## src/rtl/flex_down_counter.sv

```systemverilog
// Loadable down-counter / terminal-count timer with IDLE/RUN control.
// Define FLEX_DOWN_COUNTER_AUTO_RELOAD_EN to add the auto_reload input and the reload register.
module flex_down_counter #(
    parameter int NUM_CNT_BITS = 4
) (
    input  logic                    clk,
    input  logic                    n_rst,
    input  logic                    clear,
    input  logic                    load,
    input  logic [NUM_CNT_BITS-1:0] load_val,
    input  logic                    count_enable,
`ifdef FLEX_DOWN_COUNTER_AUTO_RELOAD_EN
    input  logic                    auto_reload,
`endif
    output logic [NUM_CNT_BITS-1:0] count_out,
    output logic                    busy,
    output logic                    last_flag,
    output logic                    done_pulse,
    output logic                    underflow_err
);

    typedef enum logic {
        IDLE = 1'b0,
        RUN  = 1'b1
    } state_t;

    localparam logic [NUM_CNT_BITS-1:0] ONE = NUM_CNT_BITS'(1);

    state_t                  state_q, state_d;
    logic [NUM_CNT_BITS-1:0] count_q, count_d;
    logic                    last_q, last_d;
    logic                    done_q, done_d;
    logic                    err_q, err_d;
    logic                    reload_now;

`ifdef FLEX_DOWN_COUNTER_AUTO_RELOAD_EN
    logic [NUM_CNT_BITS-1:0] reload_q, reload_d;
`endif

    always_comb begin
`ifdef FLEX_DOWN_COUNTER_AUTO_RELOAD_EN
        reload_d   = reload_q;
        reload_now = auto_reload && (reload_q != '0);
`else
        reload_now = 1'b0;
`endif
        state_d = state_q;
        count_d = count_q;
        done_d  = 1'b0;
        err_d   = err_q;

        if (clear) begin
            state_d = IDLE;
            count_d = '0;
            err_d   = 1'b0;
        end else if (load) begin
            count_d = load_val;
`ifdef FLEX_DOWN_COUNTER_AUTO_RELOAD_EN
            reload_d = load_val;
`endif
            // a zero-length run completes immediately
            if (load_val != '0) begin
                state_d = RUN;
            end else begin
                state_d = IDLE;
                done_d  = 1'b1;
            end
        end else if (count_enable) begin
            if (state_q == RUN) begin
                if (count_q == ONE) begin
                    done_d = 1'b1;
`ifdef FLEX_DOWN_COUNTER_AUTO_RELOAD_EN
                    if (reload_now) begin
                        count_d = reload_q;
                    end else begin
                        count_d = '0;
                        state_d = IDLE;
                    end
`else
                    count_d = '0;
                    state_d = IDLE;
`endif
                end else if (count_q != '0) begin
                    count_d = count_q - ONE;
                end
            end else if (count_q == '0) begin
                err_d = 1'b1;
            end
        end

        last_d = (state_d == RUN) && (count_d == ONE);
    end

    always_ff @(posedge clk or negedge n_rst) begin
        if (!n_rst) begin
            state_q <= IDLE;
            count_q <= '0;
            last_q  <= 1'b0;
            done_q  <= 1'b0;
            err_q   <= 1'b0;
        end else begin
            state_q <= state_d;
            count_q <= count_d;
            last_q  <= last_d;
            done_q  <= done_d;
            err_q   <= err_d;
        end
    end

`ifdef FLEX_DOWN_COUNTER_AUTO_RELOAD_EN
    always_ff @(posedge clk or negedge n_rst) begin
        if (!n_rst) begin
            reload_q <= '0;
        end else begin
            reload_q <= reload_d;
        end
    end
`else
    logic unused_reload;
    assign unused_reload = reload_now;
`endif

    assign count_out     = count_q;
    assign busy          = (state_q == RUN);
    assign last_flag     = last_q;
    assign done_pulse    = done_q;
    assign underflow_err = err_q;

endmodule

```

## config.mk

```make
export PLATFORM = asap7
export DESIGN_NAME = flex_down_counter
export DESIGN_NICKNAME = d
export VERILOG_FILES = /design/src/rtl/flex_down_counter.sv
export SDC_FILE = /design/constraint.sdc
export NUM_CORES = 1
export LEC_CHECK = 0
export BUFFER_PORTS_ARGS = -buffer_cell BUFx2_ASAP7_75t_R
export CAP_MARGIN = 20
export CORE_MARGIN = 1.2
export CORE_UTILIZATION = 45
export CORNER = TC
export CTS_CLUSTER_SIZE = 10
export DETAILED_ROUTE_END_ITERATION = 7
export GPL_TIMING_DRIVEN = 0
export PLACE_DENSITY = 0.71
export SYNTH_ARGS = -nofsm -noshare
export SYNTH_HDL_FRONTEND = slang
export SYNTH_SLANG_ARGS = --single-unit
```

## constraint.sdc

```tcl
# times in ps, capacitances in fF
create_clock -name clk -period 679 [get_ports clk]
set_input_delay 67.9 -clock clk [delete_from_list [all_inputs] [get_ports clk]]
set_output_delay 67.9 -clock clk [all_outputs]
set_load 5 [all_outputs]
```

## asap7_excerpts/config.mk

```make
# From asap7/config.mk (excerpt)
# The design's config.mk overrides what is set with ?=.
export DONT_USE_CELLS          = *x1p*_ASAP7* *xp*_ASAP7*
export DONT_USE_CELLS          += SDF* ICG*
export IO_PLACER_H             ?= M4
export IO_PLACER_V             ?= M5
export MIN_ROUTING_LAYER       ?= M2
export MIN_CLK_ROUTING_LAYER   ?= M4
export MAX_ROUTING_LAYER       ?= M7
```

## asap7_excerpts/tech.lef

```lef
# From asap7/lef/asap7_tech_1x_201209.lef (excerpt)
LAYER M2
  TYPE ROUTING ;
  DIRECTION HORIZONTAL ;
  WIDTH 0.018 ;
  PITCH 0.045 0.036 ;
END M2
LAYER M3
  TYPE ROUTING ;
  DIRECTION VERTICAL ;
  PITCH 0.036 ;
  WIDTH 0.018 ;
END M3
LAYER M4
  TYPE ROUTING ;
  DIRECTION HORIZONTAL ;
  PITCH 0.048 ;
  WIDTH 0.024 ;
END M4
LAYER M5
  TYPE ROUTING ;
  DIRECTION VERTICAL ;
  PITCH 0.048 ;
  WIDTH 0.024 ;
END M5
LAYER M6
  TYPE ROUTING ;
  DIRECTION HORIZONTAL ;
  PITCH 0.064 ;
  WIDTH 0.032 ;
END M6
LAYER M7
  TYPE ROUTING ;
  DIRECTION VERTICAL ;
  PITCH 0.064 ;
  WIDTH 0.032 ;
  TYPE ROUTING ;
  DIRECTION VERTICAL ;
END M7
# From asap7/lef/asap7sc7p5t_28_R_1x_220121a.lef (excerpt)
SITE asap7sc7p5t
  CLASS CORE ;
  SIZE 0.054 BY 0.270 ;
END asap7sc7p5t
```

## asap7_excerpts/setRC.tcl

```tcl
# From asap7/setRC.tcl (excerpt)
# kohm/um and fF/um, for estimates until the routed wires are extracted.
set_layer_rc -layer M2 -resistance 4.62311E-02 -capacitance 1.84542E-01
set_layer_rc -layer M3 -resistance 3.63251E-02 -capacitance 1.53955E-01
set_layer_rc -layer M4 -resistance 2.03083E-02 -capacitance 1.89434E-01
set_layer_rc -layer M5 -resistance 1.93005E-02 -capacitance 1.71593E-01
set_layer_rc -layer M6 -resistance 1.18619E-02 -capacitance 1.76146E-01
set_layer_rc -layer M7 -resistance 1.25311E-02 -capacitance 1.47030E-01
set_wire_rc -signal -resistance 3.23151E-02 -capacitance 1.73323E-01
set_wire_rc -clock -resistance 5.13971E-02 -capacitance 1.44549E-01
```

## asap7_excerpts/cells.lib

```liberty
/* Parts of the Liberty data used for synthesis and timing (excerpt, values as in the source).
   Cells: for some kinds of gate, the type with the most instances after synthesis of the first run.
   Some cells of the worst setup path after synthesis of the first run are included. Some of that
   path's arcs have their delay table, with only the index points near the path's slews and loads.
   Where several tables fit an arc's edges, the slowest sets its delay; tables that set no delay on
   this path are left out. The other tables are samples, cut to their first index points. All files
   have the units and conditions of the first. Other cells, attributes and tables are omitted. */
/* asap7/lib/NLDM/asap7sc7p5t_AO_RVT_TT_nldm_211120.lib.gz */
library (asap7sc7p5t_AO_RVT_TT_nldm_211120) {
  delay_model : table_lookup;
  capacitive_load_unit (1,ff);
  leakage_power_unit : "1pW";
  time_unit : "1ps";
  voltage_unit : "1V";
  nom_temperature : 25;
  nom_voltage : 0.7;
  operating_conditions (PVT_0P7V_25C) {
    process : 1;
    temperature : 25;
    voltage : 0.7;
  }
  lu_table_template (delay_template_7x7_x1) {
    variable_1 : input_net_transition;
    variable_2 : total_output_net_capacitance;
  }
  cell (AOI211x1_ASAP7_75t_R) {
    area : 0.17496;
    pin (Y) {
      direction : output;
      function : "(!A1 * !B * !C) + (!A2 * !B * !C)";
      timing () {
        related_pin : "B";
        timing_sense : negative_unate;
        timing_type : combinational;
        when : "(!A1 * A2 * !C)";
        cell_rise (delay_template_7x7_x1) {
          index_1 ("20, 40, 80");
          index_2 ("0.72, 1.44, 2.88");
          values ( \
            "16.6929, 21.0094, 29.4314", \
            "20.1938, 25.3675, 34.4912", \
            "25.2156, 31.6487, 42.6199" \
          );
        }
      }
    }
    pin (A1) {
      direction : input;
      capacitance : 0.821352;
      rise_capacitance : 0.813361;
      fall_capacitance : 0.821352;
    }
    pin (A2) {
      direction : input;
      capacitance : 0.905058;
      rise_capacitance : 0.889274;
      fall_capacitance : 0.905058;
    }
    pin (B) {
      direction : input;
      capacitance : 0.880672;
      rise_capacitance : 0.866963;
      fall_capacitance : 0.880672;
    }
    pin (C) {
      direction : input;
      capacitance : 0.96419;
      rise_capacitance : 0.96419;
      fall_capacitance : 0.96351;
    }
  }
}
/* asap7/lib/NLDM/asap7sc7p5t_INVBUF_RVT_TT_nldm_220122.lib.gz */
library (asap7sc7p5t_INVBUF_RVT_TT_nldm_211120) {
  cell (INVx1_ASAP7_75t_R) {
    area : 0.04374;
    leakage_power () {
      value : 51.1588;
    }
    pin (Y) {
      direction : output;
      function : "!A";
    }
    pin (A) {
      direction : input;
      capacitance : 0.619928;
      rise_capacitance : 0.619928;
      fall_capacitance : 0.619647;
    }
  }
}
/* asap7/lib/NLDM/asap7sc7p5t_OA_RVT_TT_nldm_211120.lib.gz */
library (asap7sc7p5t_OA_RVT_TT_nldm_211120) {
  lu_table_template (delay_template_7x7_x1) {
    variable_1 : input_net_transition;
    variable_2 : total_output_net_capacitance;
  }
  cell (OA21x2_ASAP7_75t_R) {
    area : 0.10206;
    leakage_power () {
      value : 177.822;
    }
    pin (Y) {
      direction : output;
      function : "(A1 * B) + (A2 * B)";
    }
    pin (A1) {
      direction : input;
      capacitance : 0.554684;
      rise_capacitance : 0.547145;
      fall_capacitance : 0.554684;
    }
    pin (A2) {
      direction : input;
      capacitance : 0.584891;
      rise_capacitance : 0.583924;
      fall_capacitance : 0.584891;
    }
    pin (B) {
      direction : input;
      capacitance : 0.572654;
      rise_capacitance : 0.572654;
      fall_capacitance : 0.565111;
    }
  }
  cell (OA33x2_ASAP7_75t_R) {
    area : 0.1458;
    pin (Y) {
      direction : output;
      function : "(A1 * B1) + (A1 * B2) + (A1 * B3) + (A2 * B1) + (A2 * B2) + (A2 * B3) + (A3 * B1) + (A3 * B2) + (A3 * B3)";
      timing () {
        related_pin : "A1";
        timing_sense : positive_unate;
        timing_type : combinational;
        when : "(!A2 * !A3 * B1 * !B2 * !B3)";
        cell_rise (delay_template_7x7_x1) {
          index_1 ("20, 40");
          index_2 ("1.44, 2.88");
          values ( \
            "30.1256, 33.9982", \
            "34.6976, 38.5596" \
          );
        }
      }
    }
    pin (A1) {
      direction : input;
      capacitance : 0.515753;
      rise_capacitance : 0.514662;
      fall_capacitance : 0.515753;
    }
    pin (A2) {
      direction : input;
      capacitance : 0.48583;
      rise_capacitance : 0.485662;
      fall_capacitance : 0.48583;
    }
    pin (A3) {
      direction : input;
      capacitance : 0.550441;
      rise_capacitance : 0.550441;
      fall_capacitance : 0.542325;
    }
    pin (B1) {
      direction : input;
      capacitance : 0.548862;
      rise_capacitance : 0.542204;
      fall_capacitance : 0.548862;
    }
    pin (B2) {
      direction : input;
      capacitance : 0.529477;
      rise_capacitance : 0.523127;
      fall_capacitance : 0.529477;
    }
    pin (B3) {
      direction : input;
      capacitance : 0.585068;
      rise_capacitance : 0.585068;
      fall_capacitance : 0.585057;
    }
  }
}
/* asap7/lib/NLDM/asap7sc7p5t_SEQ_RVT_TT_nldm_220123.lib */
library (asap7sc7p5t_SEQ_RVT_TT_nldm_220123) {
  lu_table_template (delay_template_7x7) {
    variable_1 : input_net_transition;
    variable_2 : total_output_net_capacitance;
  }
  power_lut_template (passive_power_template_7x1) {
    variable_1 : input_transition_time;
  }
  cell (DFFASRHQNx1_ASAP7_75t_R) {
    area : 0.37908;
    leakage_power () {
      value : 288.555;
    }
    pin (QN) {
      direction : output;
      function : "IQN";
      timing () {
        related_pin : "CLK";
        timing_sense : non_unate;
        timing_type : rising_edge;
        cell_rise (delay_template_7x7) {
          index_1 ("5, 10");
          index_2 ("1.44, 2.88, 5.76");
          values ( \
            "56.4726, 65.0016, 79.1087", \
            "58.1956, 66.7304, 80.8384" \
          );
        }
      }
    }
    pin (CLK) {
      direction : input;
      capacitance : 0.462899;
      rise_capacitance : 0.462899;
      fall_capacitance : 0.461096;
      internal_power () {
        when : "(!D * !RESETN * !SETN * !QN)";
        rise_power (passive_power_template_7x1) {
          index_1 ("5, 10, 20");
          values ( \
            "0.267014, 0.264108, 0.259228" \
          );
        }
      }
    }
    pin (D) {
      direction : input;
      capacitance : 0.561679;
      rise_capacitance : 0.561679;
      fall_capacitance : 0.558755;
    }
    pin (RESETN) {
      direction : input;
      capacitance : 0.73979;
      rise_capacitance : 0.73979;
      fall_capacitance : 0.737324;
    }
    pin (SETN) {
      direction : input;
      capacitance : 1.07945;
      rise_capacitance : 1.07724;
      fall_capacitance : 1.07945;
    }
    ff (IQN,IQNN) {
      clear : "!SETN";
      clocked_on : "CLK";
      next_state : "!D";
      preset : "!RESETN";
    }
  }
}
/* asap7/lib/NLDM/asap7sc7p5t_SIMPLE_RVT_TT_nldm_211120.lib.gz */
library (asap7sc7p5t_SIMPLE_RVT_TT_nldm_211120) {
  lu_table_template (delay_template_7x7_x1) {
    variable_1 : input_net_transition;
    variable_2 : total_output_net_capacitance;
  }
  cell (OR4x1_ASAP7_75t_R) {
    area : 0.10206;
    pin (Y) {
      direction : output;
      function : "(A) + (B) + (C) + (D)";
      timing () {
        related_pin : "D";
        timing_sense : positive_unate;
        timing_type : combinational;
        cell_fall (delay_template_7x7_x1) {
          index_1 ("10, 20, 40");
          index_2 ("1.44, 2.88");
          values ( \
            "41.7428, 48.3407", \
            "43.6281, 50.2253", \
            "47.0284, 53.5922" \
          );
        }
      }
    }
    pin (A) {
      direction : input;
      capacitance : 0.596175;
      rise_capacitance : 0.596175;
      fall_capacitance : 0.592498;
    }
    pin (B) {
      direction : input;
      capacitance : 0.551855;
      rise_capacitance : 0.541074;
      fall_capacitance : 0.551855;
    }
    pin (C) {
      direction : input;
      capacitance : 0.547777;
      rise_capacitance : 0.537029;
      fall_capacitance : 0.547777;
    }
    pin (D) {
      direction : input;
      capacitance : 0.567232;
      rise_capacitance : 0.554792;
      fall_capacitance : 0.567232;
    }
  }
}
```

Word-level counts from Yosys, hierarchy flattened
Cells that the tools add are included.
{"block": "word_totals", "register_bits": 8, "input_bits": 9, "output_inout_bits": 8}
{"block": "classes", "n_eq_ne": 4, "reduce_logical": 7, "muxes": 23, "addsub": 1}
{"op": "two-way mux 4 bit", "count": 6}
{"op": "two-way mux 1 bit", "count": 17}
{"op": "== test 4 x 1 -> 1 bit, second input constant", "count": 2}
{"op": "nonzero test 4 bit", "count": 2}
{"op": "zero test 4 bit", "count": 1}
{"op": "inequality test 2 bit, second input constant", "count": 2}
{"op": "AND reduction 4 bit", "count": 1}
{"op": "nonzero test 2 bit", "count": 2}
{"op": "subtractor 4 x 1 -> 4 bit, second input constant", "count": 1}
{"op": "logical AND 1 bit", "count": 1}

Longest topological paths before layout
Gate-level depths: netlist of the first run.
{"block": "depth", "depth_word": 9, "ltp_mapped": 6, "mapped_depth_nobuf": 5}

Worst setup path before layout of the first run
Ideal clock, no wire load.
{"block": "synth_path", "kind": "reg-to-reg", "from": "reg count_q[0], in the netlist count_out[0]", "to": "reg last_q, in the netlist last_flag", "setup_slack_ps": 425.3, "path_buffers": 0, "arrival_ps": 232.0, "setup_ps": 21.7, "stages_incl_launch_ff": 6, "required_ps": 657.3, "path_cell_list": "DFFASRHQNx1 -> INVx4 -> OR4x1 -> AOI211x1 -> OA33x2 -> AND4x2"}
{"block": "synth_via", "elab_chain_len": 9, "word_cells_on_any_way": 16, "cone_classes": "1 x add/sub; 2 x eq/ne; 11 x mux; 2 x reduce/logical"}
{"element": "start: declaration", "line_no": "30", "rtl": "logic [NUM_CNT_BITS-1:0] count_q, count_d;"}
{"element": "start signal: assignment", "line_no": "103", "rtl": "count_q <= count_d;"}
{"element": "subtractor 4 x 1 -> 4 bit / nonzero test 4 bit (equally long branches)", "line_no": "84, 83"}
{"element": "two-way mux 4 bit", "line_no": "83", "rtl": "end else if (count_q != '0) begin"}
{"element": "two-way mux 4 bit", "line_no": "70", "rtl": "if (count_q == ONE) begin"}
{"element": "two-way mux 4 bit", "line_no": "69", "rtl": "if (state_q == RUN) begin"}
{"element": "two-way mux 4 bit", "line_no": "68", "rtl": "end else if (count_enable) begin"}
{"element": "two-way mux 4 bit", "line_no": "56", "rtl": "end else if (load) begin"}
{"element": "two-way mux 4 bit", "line_no": "52", "rtl": "if (clear) begin"}
{"element": "== test 4 x 1 -> 1 bit", "line_no": "91", "rtl": "last_d = (state_d == RUN) && (count_d == ONE);"}
{"element": "logical AND 1 bit (*)", "line_no": "91"}
{"element": "via last_d", "line_no": "31", "rtl": "logic last_q, last_d;"}
{"element": "end signal: assignment", "line_no": "104", "rtl": "last_q <= last_d;"}
{"element": "end: declaration", "line_no": "31"}
The timed path passes the listed nets; every way through them passes the cells marked *.
A chain may end at the register's enable or synchronous reset.

Worst setup path in the final report of the first run
Ends and elaborated chain as after synthesis.

The excerpt's cells in the synthesized netlist of the first run
{"cell_type": "DFFASRHQNx1", "count": 8, "total_area_um2": 3.033}
{"cell_type": "INVx1", "count": 8, "total_area_um2": 0.350}
{"cell_type": "OA21x2", "count": 4, "total_area_um2": 0.408}
{"cell_type": "OR4x1", "count": 2, "total_area_um2": 0.204}
{"cell_type": "AOI211x1", "count": 1, "total_area_um2": 0.175}
{"cell_type": "OA33x2", "count": 1, "total_area_um2": 0.146}
{"cell_type": "other types (22)", "count": 31, "total_area_um2": 3.135}
{"cell_type": "all cells", "count": 55, "total_area_um2": 7.450}

Worst setup path after synthesis of the first run, arc by arc
Ideal clock, no wire load.
{"block": "synth_launch", "kind": "reg-to-reg", "launch_clock_arrival_ps": 0.0}
{"cell_type": "DFFASRHQNx1", "arc": "CLK->QN", "edge_in_out": "rise->rise", "input_transition_ps": 0.0, "load_fF": 5.41, "arc_delay_ps": 75.7, "t_out_ps": 75.7}
{"cell_type": "INVx4", "arc": "A->Y", "edge_in_out": "rise->fall", "input_transition_ps": 60.3, "load_fF": 6.12, "arc_delay_ps": 20.8, "t_out_ps": 96.5}
{"cell_type": "OR4x1", "arc": "D->Y", "edge_in_out": "fall->fall", "input_transition_ps": 23.5, "load_fF": 1.91, "arc_delay_ps": 46.4, "t_out_ps": 142.8}
{"cell_type": "AOI211x1", "arc": "B->Y", "edge_in_out": "fall->rise", "input_transition_ps": 22.5, "load_fF": 1.83, "arc_delay_ps": 23.9, "t_out_ps": 166.7}
{"cell_type": "OA33x2", "arc": "A1->Y", "edge_in_out": "rise->rise", "input_transition_ps": 36.0, "load_fF": 0.57, "arc_delay_ps": 31.4, "t_out_ps": 198.1}
{"cell_type": "AND4x2", "arc": "D->Y", "edge_in_out": "rise->rise", "input_transition_ps": 9.7, "load_fF": 0.56, "arc_delay_ps": 33.9, "t_out_ps": 232.0}
{"block": "synth_capture", "arrival_ps": 232.0, "required_ps": 657.3, "setup_slack_ps": 425.3}

==> impl_metrics.toml, run 1 <==
[floorplan]
core_region_area_um2 = 15.1
ioPinCount = 17
fp.dieArea_um2 = 41.8
row_count = 14
start_util_pct = 49.3
die_w_um = 6.47
fp.dieH_um = 6.47

[placement]
dp_cells = 104
hpwl_um = 128
place_congestion = 0.497
dpl_worst_slack_ps = 416
io_buffers = 14

[global_routing]
grt_start_max_net_pins = 9
grt_pass1_wl_um = 255
grt_usage_pct = 5.25
overflow = 0
grt_pass1_vias = 599

[logic_synthesis]
synth_xor_area_share_pct = 2.35
yosysSeqAreaShare_pct = 40.7
postSynthCellCount = 55
netlist_area_um2 = 7.45
avgSynthCellArea_um2 = 0.135
yosysTopAreaCellShare_pct = 40.7
async_flop_share_pct = 100
ys_seq_elements = 8
synth_cell_types = 28
ys.flop_type = "DFFASRHQNx1"
yosys.area.top_type = "DFFASRHQNx1"
synth_fa_ha_area_share_pct = 0
synth_compound_area_share_pct = 17.6
synth_comb_area_leader = "simple AND/OR/NAND/NOR gates"
ys_warn_count = 1
synthSimpleGateAreaFrac_pct = 27.4
yosys-top-cells-area = "DFFASRHQNx1 41%, OA21x2 5.5%, INVx1 4.7%, NOR2x1 4.7%, NOR3x1 4.3%"

[timing]
timing.fmax_mhz = 3880
worst_slew_pin_slew_ps = 66.7
relSlewSlack_pct = 79.2
finalHoldViolations = 0
fin_setup_tns_ps = 0
finalWorstSetupSlack_ps = 421
fin_skew_ps = 1.81
period_share_pct = 37.9
final.min_clock_period_ps = 258
rsz0062_at_grt = "no"
setup_viol_count_final = 0
drv_slew = 0

[finish]
layout.cells.non_filler = 107
nets = 90
antenna_cells = 0
drive_gt1_share_pct = 44.3
area_delta_synth_final_pct = 31.7
post-route-util_pct = 65.0

[pwr]
vdd_ir_drop_max_uv = 934
power.density_mw_per_mm2 = 3090
power_leakage_nw = 6.32

[hold_path]
holdCritPathClass = "input pin to asynchronous set/reset pin"

[worst_setup_path]
crit_path_max_fanout = 5
cp-end-kind = "flip-flop"
worstSetupPathType = "flip-flop to flip-flop"
worst-endpoint-required_ps = 699
startpoint_type = "flip-flop"
worstPathArrival_ps = 277

[flow_run]
maxCapViolCount = 0

[cts]
cts_resized = 0
clk_path_buf_depth = 2
h-tree-depth = 1
cts_tree = "done"
cts_buffers = 3
root_buffer = "BUFx2"
clock_latency_ps = 38
cts_sinks = 8
cts.hold.buffers_added = 0
clk_pin_slew_worst_paths_ps = 15
cts_setup_buffers = 0

[routing]
dr_total_vias = 603
via_per_inst = 5.64
drt.antenna.violating_nets = 0
drcViolationCount = 0
wire_per_inst_um = 1.48
firstDrtPassIters = 2
drt-total-wl_um = 158
drt_iter0_drc = 4

[status]
status = "completed"
==> through the flow <==
stage / hold slack (ps) / power (mW) / area (um2)
after floorplan: 46.7 / 0.0187 / 7.76
after global placement: 67.9 / 0.0213 / 9.59
after detailed placement: 68.2 / 0.0213 / 9.59
after CTS: 24.7 / 0.0305 / 9.81
after global routing: 22.6 / 0.0317 / 9.81
final: 25.3 / 0.0303 / 9.81
==> routing by layer <==
metal	GRT usage, %	routed length [um]	up-vias
M2	9.42	50	309
M3	9.81	76	52
M5	4.41	15	0
M1	-	-	227
M4	2.50	16	15
M6	0	0	0
M7	0	0	-
==> sequential cells by signal, indices dropped and copies added (netlist names) <==
name	cells
count_out	4
underflow_err	1
last_flag	1
busy	1
done_pulse	1
==> layout make-up <==
cell class / count / area [um2]
fillers: 101 / 5.29
multi-input cells: 31 / 3.53
flip-flops and latches: 8 / 3.03
repair buffers: 14 / 1.02
well taps: 28 / 0.816
inverters: 12 / 0.612
tie cells: 8 / 0.350
plain buffers: 3 / 0.233
clock buffers: 3 / 0.219
==> placed cells by master, fill, tap and decap left out, drive strengths merged <==
master / n
AND2: 2
AND3: 2
AND4: 3
AO21: 1
AO32: 1
AOI211: 1
AOI22: 1
BUF: 20
DFFASRHQN: 8
INV: 12
NAND2: 1
NOR2: 4
NOR3: 2
OA21: 4
OA211: 1
OA33: 1
OAI21: 1
OR3: 1
OR4: 2
OR5: 2
TIEHI: 8
XNOR2: 1
==> cells by family after synthesis <==
group / Yosys count
XOR/XNOR: 1
AND/OR/NAND/NOR: 19
buffers and inverters: 15
AO/OA/AOI/OAI: 11
flip-flops: 8
other: 1
==> synth_stat cells, drive strengths merged, types with 2 or more instances <==
master     count
OR5            2
OA21           4
OR4            2
AND4           3
NOR3           2
INV           12
AND2           2
AND3           2
NOR2           4
BUF            3
DFFASRHQN      8
==> power by group <==
group          leakage [nW]  internal (mW)  switching (mW)
registers              1.22        0.00998         0.00117
clock network         0.205        0.00452         0.00468
logic                  4.89        0.00428         0.00570
total                  6.32         0.0188          0.0116
==> worst paths after layout <==
kind / from / end / slack [ps] / cells after the start
max in group asynchronous: n_rst / done_pulse / 641 / 1
min in group clk: clear / count_out[3] / 52 / 2
setup / recovery: count_out[0] / last_flag / 421 / 5
setup reg to reg: count_out[0] / last_flag / 421 / 5
hold reg to reg: underflow_err / underflow_err / 73 / 2
hold / removal: n_rst / count_out[0] / 25 / 1
==> critical path: stages (launching register included) <==
cell and delay [ps]:
DFFASRHQNx1 83, INVx4 13, OR4x1 47, AOI211x1 27, OA33x2 33, AND4x2 35
(Power assumes the default switching activity.)
==> inputs of run 2 (changes only) <==
clock period = 243 ps   (was 679 ps; I/O delays follow)
==> run 2 against run 1 <==
  * Die area did not move
  * Register-to-register slack lost 420 ps
  * Count of clock-buffer cells in the layout is the same
  * Highest routed layer unchanged
  * First-iteration DRC count is 75% lower
==> impl_metrics.toml, run 2 (same netlist as run 1, synthesis figures left out) <==
[timing]
fin_skew_ps = 2.12
finalWorstSetupSlack_ps = 5.22
relSlewSlack_pct = 82.4
finalHoldViolations = 0
final.min_clock_period_ps = 238
period_share_pct = 97.9
setup_viol_count_final = 0
timing.fmax_mhz = 4210
worst_slew_pin_slew_ps = 56.4
drv_slew = 0

[status]
status = "completed"

[cts]
clk_path_buf_depth = 2
cts_sinks = 8
clk_pin_slew_worst_paths_ps = 16
cts_resized = 0
root_buffer = "BUFx2"
h-tree-depth = 1
clock_latency_ps = 38
cts_buffers = 3
cts_tree = "done"

[worst_setup_path]
crit_path_max_fanout = 4
r2r_start = "count_out[0]"
slowest_stage = "DFFASRHQNx1"
worst-endpoint-required_ps = 264
slowest_delay_ps = 77
worstSetupPathType = "flip-flop to flip-flop"
startpoint_type = "flip-flop"
cp-startpoint = "count_out[0]"
r2r_cells = 5
cp-end-kind = "flip-flop"
worstPathArrival_ps = 259
path_cells = "INVx4, OR4x1, AOI211x1, OA33x2, AND4x2"

[global_routing]
grt_pass1_vias = 633
grt_start_max_net_pins = 9
grt_usage_pct = 5.05
grt_pass1_wl_um = 265
overflow = 0

[floorplan]
die_w_um = 6.47
row_count = 14
core_region_area_um2 = 15.1
ioPinCount = 17
fp.dieH_um = 6.47
start_util_pct = 49.3
fp.dieArea_um2 = 41.8

[placement]
dpl_worst_slack_ps = -7.01
dp_cells = 104
io_buffers = 14
place_congestion = 0.497
placed_area_um2 = 9.59
hpwl_um = 127

[pwr]
power_leakage_nw = 7.14
vdd_ir_drop_max_uv = 3020
power.density_mw_per_mm2 = 8440

[routing]
wire_per_inst_um = 1.42
drt-total-wl_um = 160
drt.antenna.violating_nets = 0
drcViolationCount = 0
drt_iter0_drc = 1
via_per_inst = 5.60
firstDrtPassIters = 2
dr_total_vias = 633

[finish]
layout.cells.most_common_list = "20 x BUFx2, 8 x INVx1, 8 x DFFASRHQNx1, 8 x TIEHIx1, 6 x BUFx3"
layout.cells.non_filler = 113
design_area_um2 = 10.3
area_delta_synth_final_pct = 38.6
post-route-util_pct = 68.3
final_common_cell = "BUFx2"
antenna_cells = 0
nets = 96
largest_reg_flops = 4
drive_gt1_share_pct = 48.2

[hold_path]
hold_start = "clear"
holdPathStages = 2
holdCritPathClass = "input pin to flip-flop"

[flow_run]
maxCapViolCount = 0
[run 2: changes by cell type in the layout (fill, tap and decap cells not counted)]
cell | before | now
BUFx3 | 1 | 6
BUFx2 | 19 | 20
[run 2: worst max-delay path, delay by kind of cell, from the launching register on]
family,cells,cell delay (ps)
AO/OA/AOI/OAI,2,53
buffers and inverters,1,12
flip-flops,1,77
AND/OR/NAND/NOR,2,78
[run 2: what timing repair did]
action                     4_1_cts  5_1_grt
setup endpoints to repair        1        1
hold endpoints to repair         8        0
hold buffers                     2        0
pin swaps                        1        3
setup buffers                    3        2
[run 2: area by class of cell]
class	count	area, um2
Buffer	2	0.160
Clock buffer	3	0.219
Fill cell	81	4.78
Inverter	12	0.612
Multi-Input combinational cell	31	3.53
Sequential cell	8	3.03
Tap cell	28	0.816
Tie cell	8	0.350
Timing Repair Buffer	21	1.60
[run 2: per-stage QoR]
step	setup TNS, ps	power (mW)	hold WS, ps
3_5_place_dp	-7.01	0.0596	24.6
5_1_grt	-0.591	0.0901	7.82
6_report	0	0.0871	8.62
4_1_cts	0	0.0863	8.27
2_1_floorplan	-4.31	0.0523	3.14
3_3_place_gp	-7.24	0.0595	24.4
[run 2: report_power, final]
group / internal, mW / switching, mW
Combinational: 0.0138 / 0.0172
Clock: 0.0126 / 0.0130
Sequential: 0.0279 / 0.00261
[run 2: per-layer routing]
layer	track usage, %	wire length, um	vias up
M7	0	0	-
M6	0	0	0
M5	1.85	9	0
M4	2.60	12	15
M3	10.9	85	36
M2	9.29	52	342
M1	-	-	240
[run 2: worst paths after layout]
check	slack, ps	end
min in group asynchronous	13	done_pulse
worst min register to register	76	underflow_err
worst max register to register	5	last_flag
worst max-delay path	5	last_flag
worst min-delay path	9	done_pulse
max in group asynchronous	216	count_out[3]
==> inputs of run 3 (changes only) <==
CORE_MARGIN = 1   (was 1.2)
==> run 3 against run 2 <==
  * Setup slack gained 2.0 ps
  * Via count shrank 3.2%
  * Total power shrank 0.64%
  * Worst hold slack gained 0.31 ps
  * Clock skew grew 0.055 ps
  * Critical path depth is the same
  * Design area shrank 0.85%
  * Maximum frequency grew 0.84%
  * Critical path type unchanged
  * Flip-flop and latch count is the same
  * Critical endpoint unchanged
  * Highest routed layer unchanged
  * Global-route usage grew 0.73 points
  * Sequential power is essentially flat
  * Register-to-register slack gained 2 ps
==> impl_metrics.toml, run 3 (same netlist as run 1, synthesis figures left out) <==
[floorplan]
die_w_um = 6.07
start_util_pct = 49.3
ioPinCount = 17
fp.dieArea_um2 = 36.8
core_region_area_um2 = 15.1
row_count = 14
fp.dieH_um = 6.07

[global_routing]
grt_start_max_net_pins = 9
top_usage_layer = "M3"
grtUsagem3_pct = 12.4
grt_pass1_vias = 595
grt_pass1_wl_um = 251
grtUsagem2_pct = 9.81
use_m4_pct = 3.70
overflow = 0
grt_usage_pct = 5.79

[finish]
layout.cells.most_common_list = "20 x BUFx2, 8 x INVx1, 8 x DFFASRHQNx1, 8 x TIEHIx1, 5 x BUFx3"
layout.cells.non_filler = 112
nets = 95
final_common_cell = "BUFx2"
num-fill-cells = 81
area_delta_synth_final_pct = 37.4
largest_reg_flops = 4
drive_gt1_share_pct = 47.6
antenna_cells = 0

[placement]
hpwl_um = 125
dp_cells = 104
place_congestion = 0.504
io_buffers = 14
dpl_worst_slack_ps = -7.30

[pwr]
power_leakage_nw = 6.95
power.density_mw_per_mm2 = 8460
p_total_mw = 0.0866
vdd_ir_drop_max_uv = 3110

[timing]
fin_skew_ps = 2.18
rsz0062_at_grt = "no"
relSlewSlack_pct = 82.2
timing.fmax_mhz = 4240
final.min_clock_period_ps = 236
fin_setup_tns_ps = 0
finalWorstSetupSlack_ps = 7.19
worst_slew_pin_slew_ps = 56.8
setup_viol_count_final = 0
period_share_pct = 97.0
finalHoldViolations = 0
hold_ws_ps = 8.93
drv_slew = 0

[worst_setup_path]
slowest_delay_ps = 75
worst-endpoint-required_ps = 262
slowest_stage = "DFFASRHQNx1"
path_buf_inv = 1
startpoint_type = "flip-flop"
worstPathArrival_ps = 255
path_cells = "INVx2, OR4x1, AOI211x1, OA33x2, AND4x2"
r2r_setup_slack_ps = 7
cp-end-kind = "flip-flop"
crit_path_max_fanout = 5
path_delay_family = "simple AND/OR/NAND/NOR gates"
worstSetupPathType = "flip-flop to flip-flop"

[routing]
drt-total-wl_um = 155
firstDrtPassIters = 2
drt.antenna.violating_nets = 0
dr_total_vias = 613
drcViolationCount = 0
drt_iter0_drc = 9
wire_per_inst_um = 1.38
via_per_inst = 5.47

[flow_run]
maxCapViolCount = 0

[cts]
clock_latency_ps = 37
cts_resized = 0
root_buffer = "BUFx2"
clk_pin_slew_worst_paths_ps = 16
h-tree-depth = 1
cts_buffers = 3
cts_sinks = 8
clk_path_buf_depth = 2
cts_tree = "done"

[hold_path]
holdCritPathClass = "input pin to flip-flop"

[status]
status = "completed"
-- run 3: report_power, final --
| group | leakage [nW] | internal (mW) | total [mW] | switching [mW] |
|---|---|---|---|---|
| Sequential | 1.22 | 0.0279 | 0.0305 | 0.00265 |
| Clock | 0.205 | 0.0126 | 0.0252 | 0.0126 |
| Combinational | 5.52 | 0.0136 | 0.0308 | 0.0171 |
| Total | 6.95 | 0.0541 | 0.0866 | 0.0324 |
-- run 3: path summary, 6_finish.rpt --
kind / end / startpoint / cells past startpoint
max in group asynchronous: count_out[0] / n_rst / 3
max reg2reg: last_flag / count_out[1] / 5
max: last_flag / count_out[1] / 5
min: done_pulse / clear / 2
min reg2reg: underflow_err / underflow_err / 2
min in group asynchronous: done_pulse / n_rst / 3
-- run 3: routing by layer --
layer  wire [um]  share of wire (%)  up-vias
M1             -                  -      238
M2            47                 30      321
M3            83                 54       41
M4            14                9.0       13
M5             9                5.8        0
M6             0                  0        0
M7             0                  0        -
-- run 3: timing repair --
action	4_1_cts	5_1_grt
hold endpoints to repair	8	0
setup buffers	3	1
pin swaps	1	1
hold buffers	2	0
setup endpoints to repair	1	1
-- run 3: area by class of cell --
class | instances | area (um2) | area share [%]
multi-input cells | 31 | 3.53 | 34.5
flip-flops and latches | 8 | 3.03 | 29.6
repair buffers | 20 | 1.52 | 14.8
well taps | 28 | 0.816 | 7.98
inverters | 12 | 0.612 | 5.98
tie cells | 8 | 0.350 | 3.42
clock buffers | 3 | 0.219 | 2.14
plain buffers | 2 | 0.160 | 1.57
-- run 3: through the flow --
step / util [%] / cell area, um2
2_1_floorplan: - / 7.76
3_3_place_gp: 63.5 / 9.59
3_5_place_dp: 63.5 / 9.59
4_1_cts: 67.7 / 10.2
5_1_grt: 67.8 / 10.2
6_report: 67.8 / 10.2
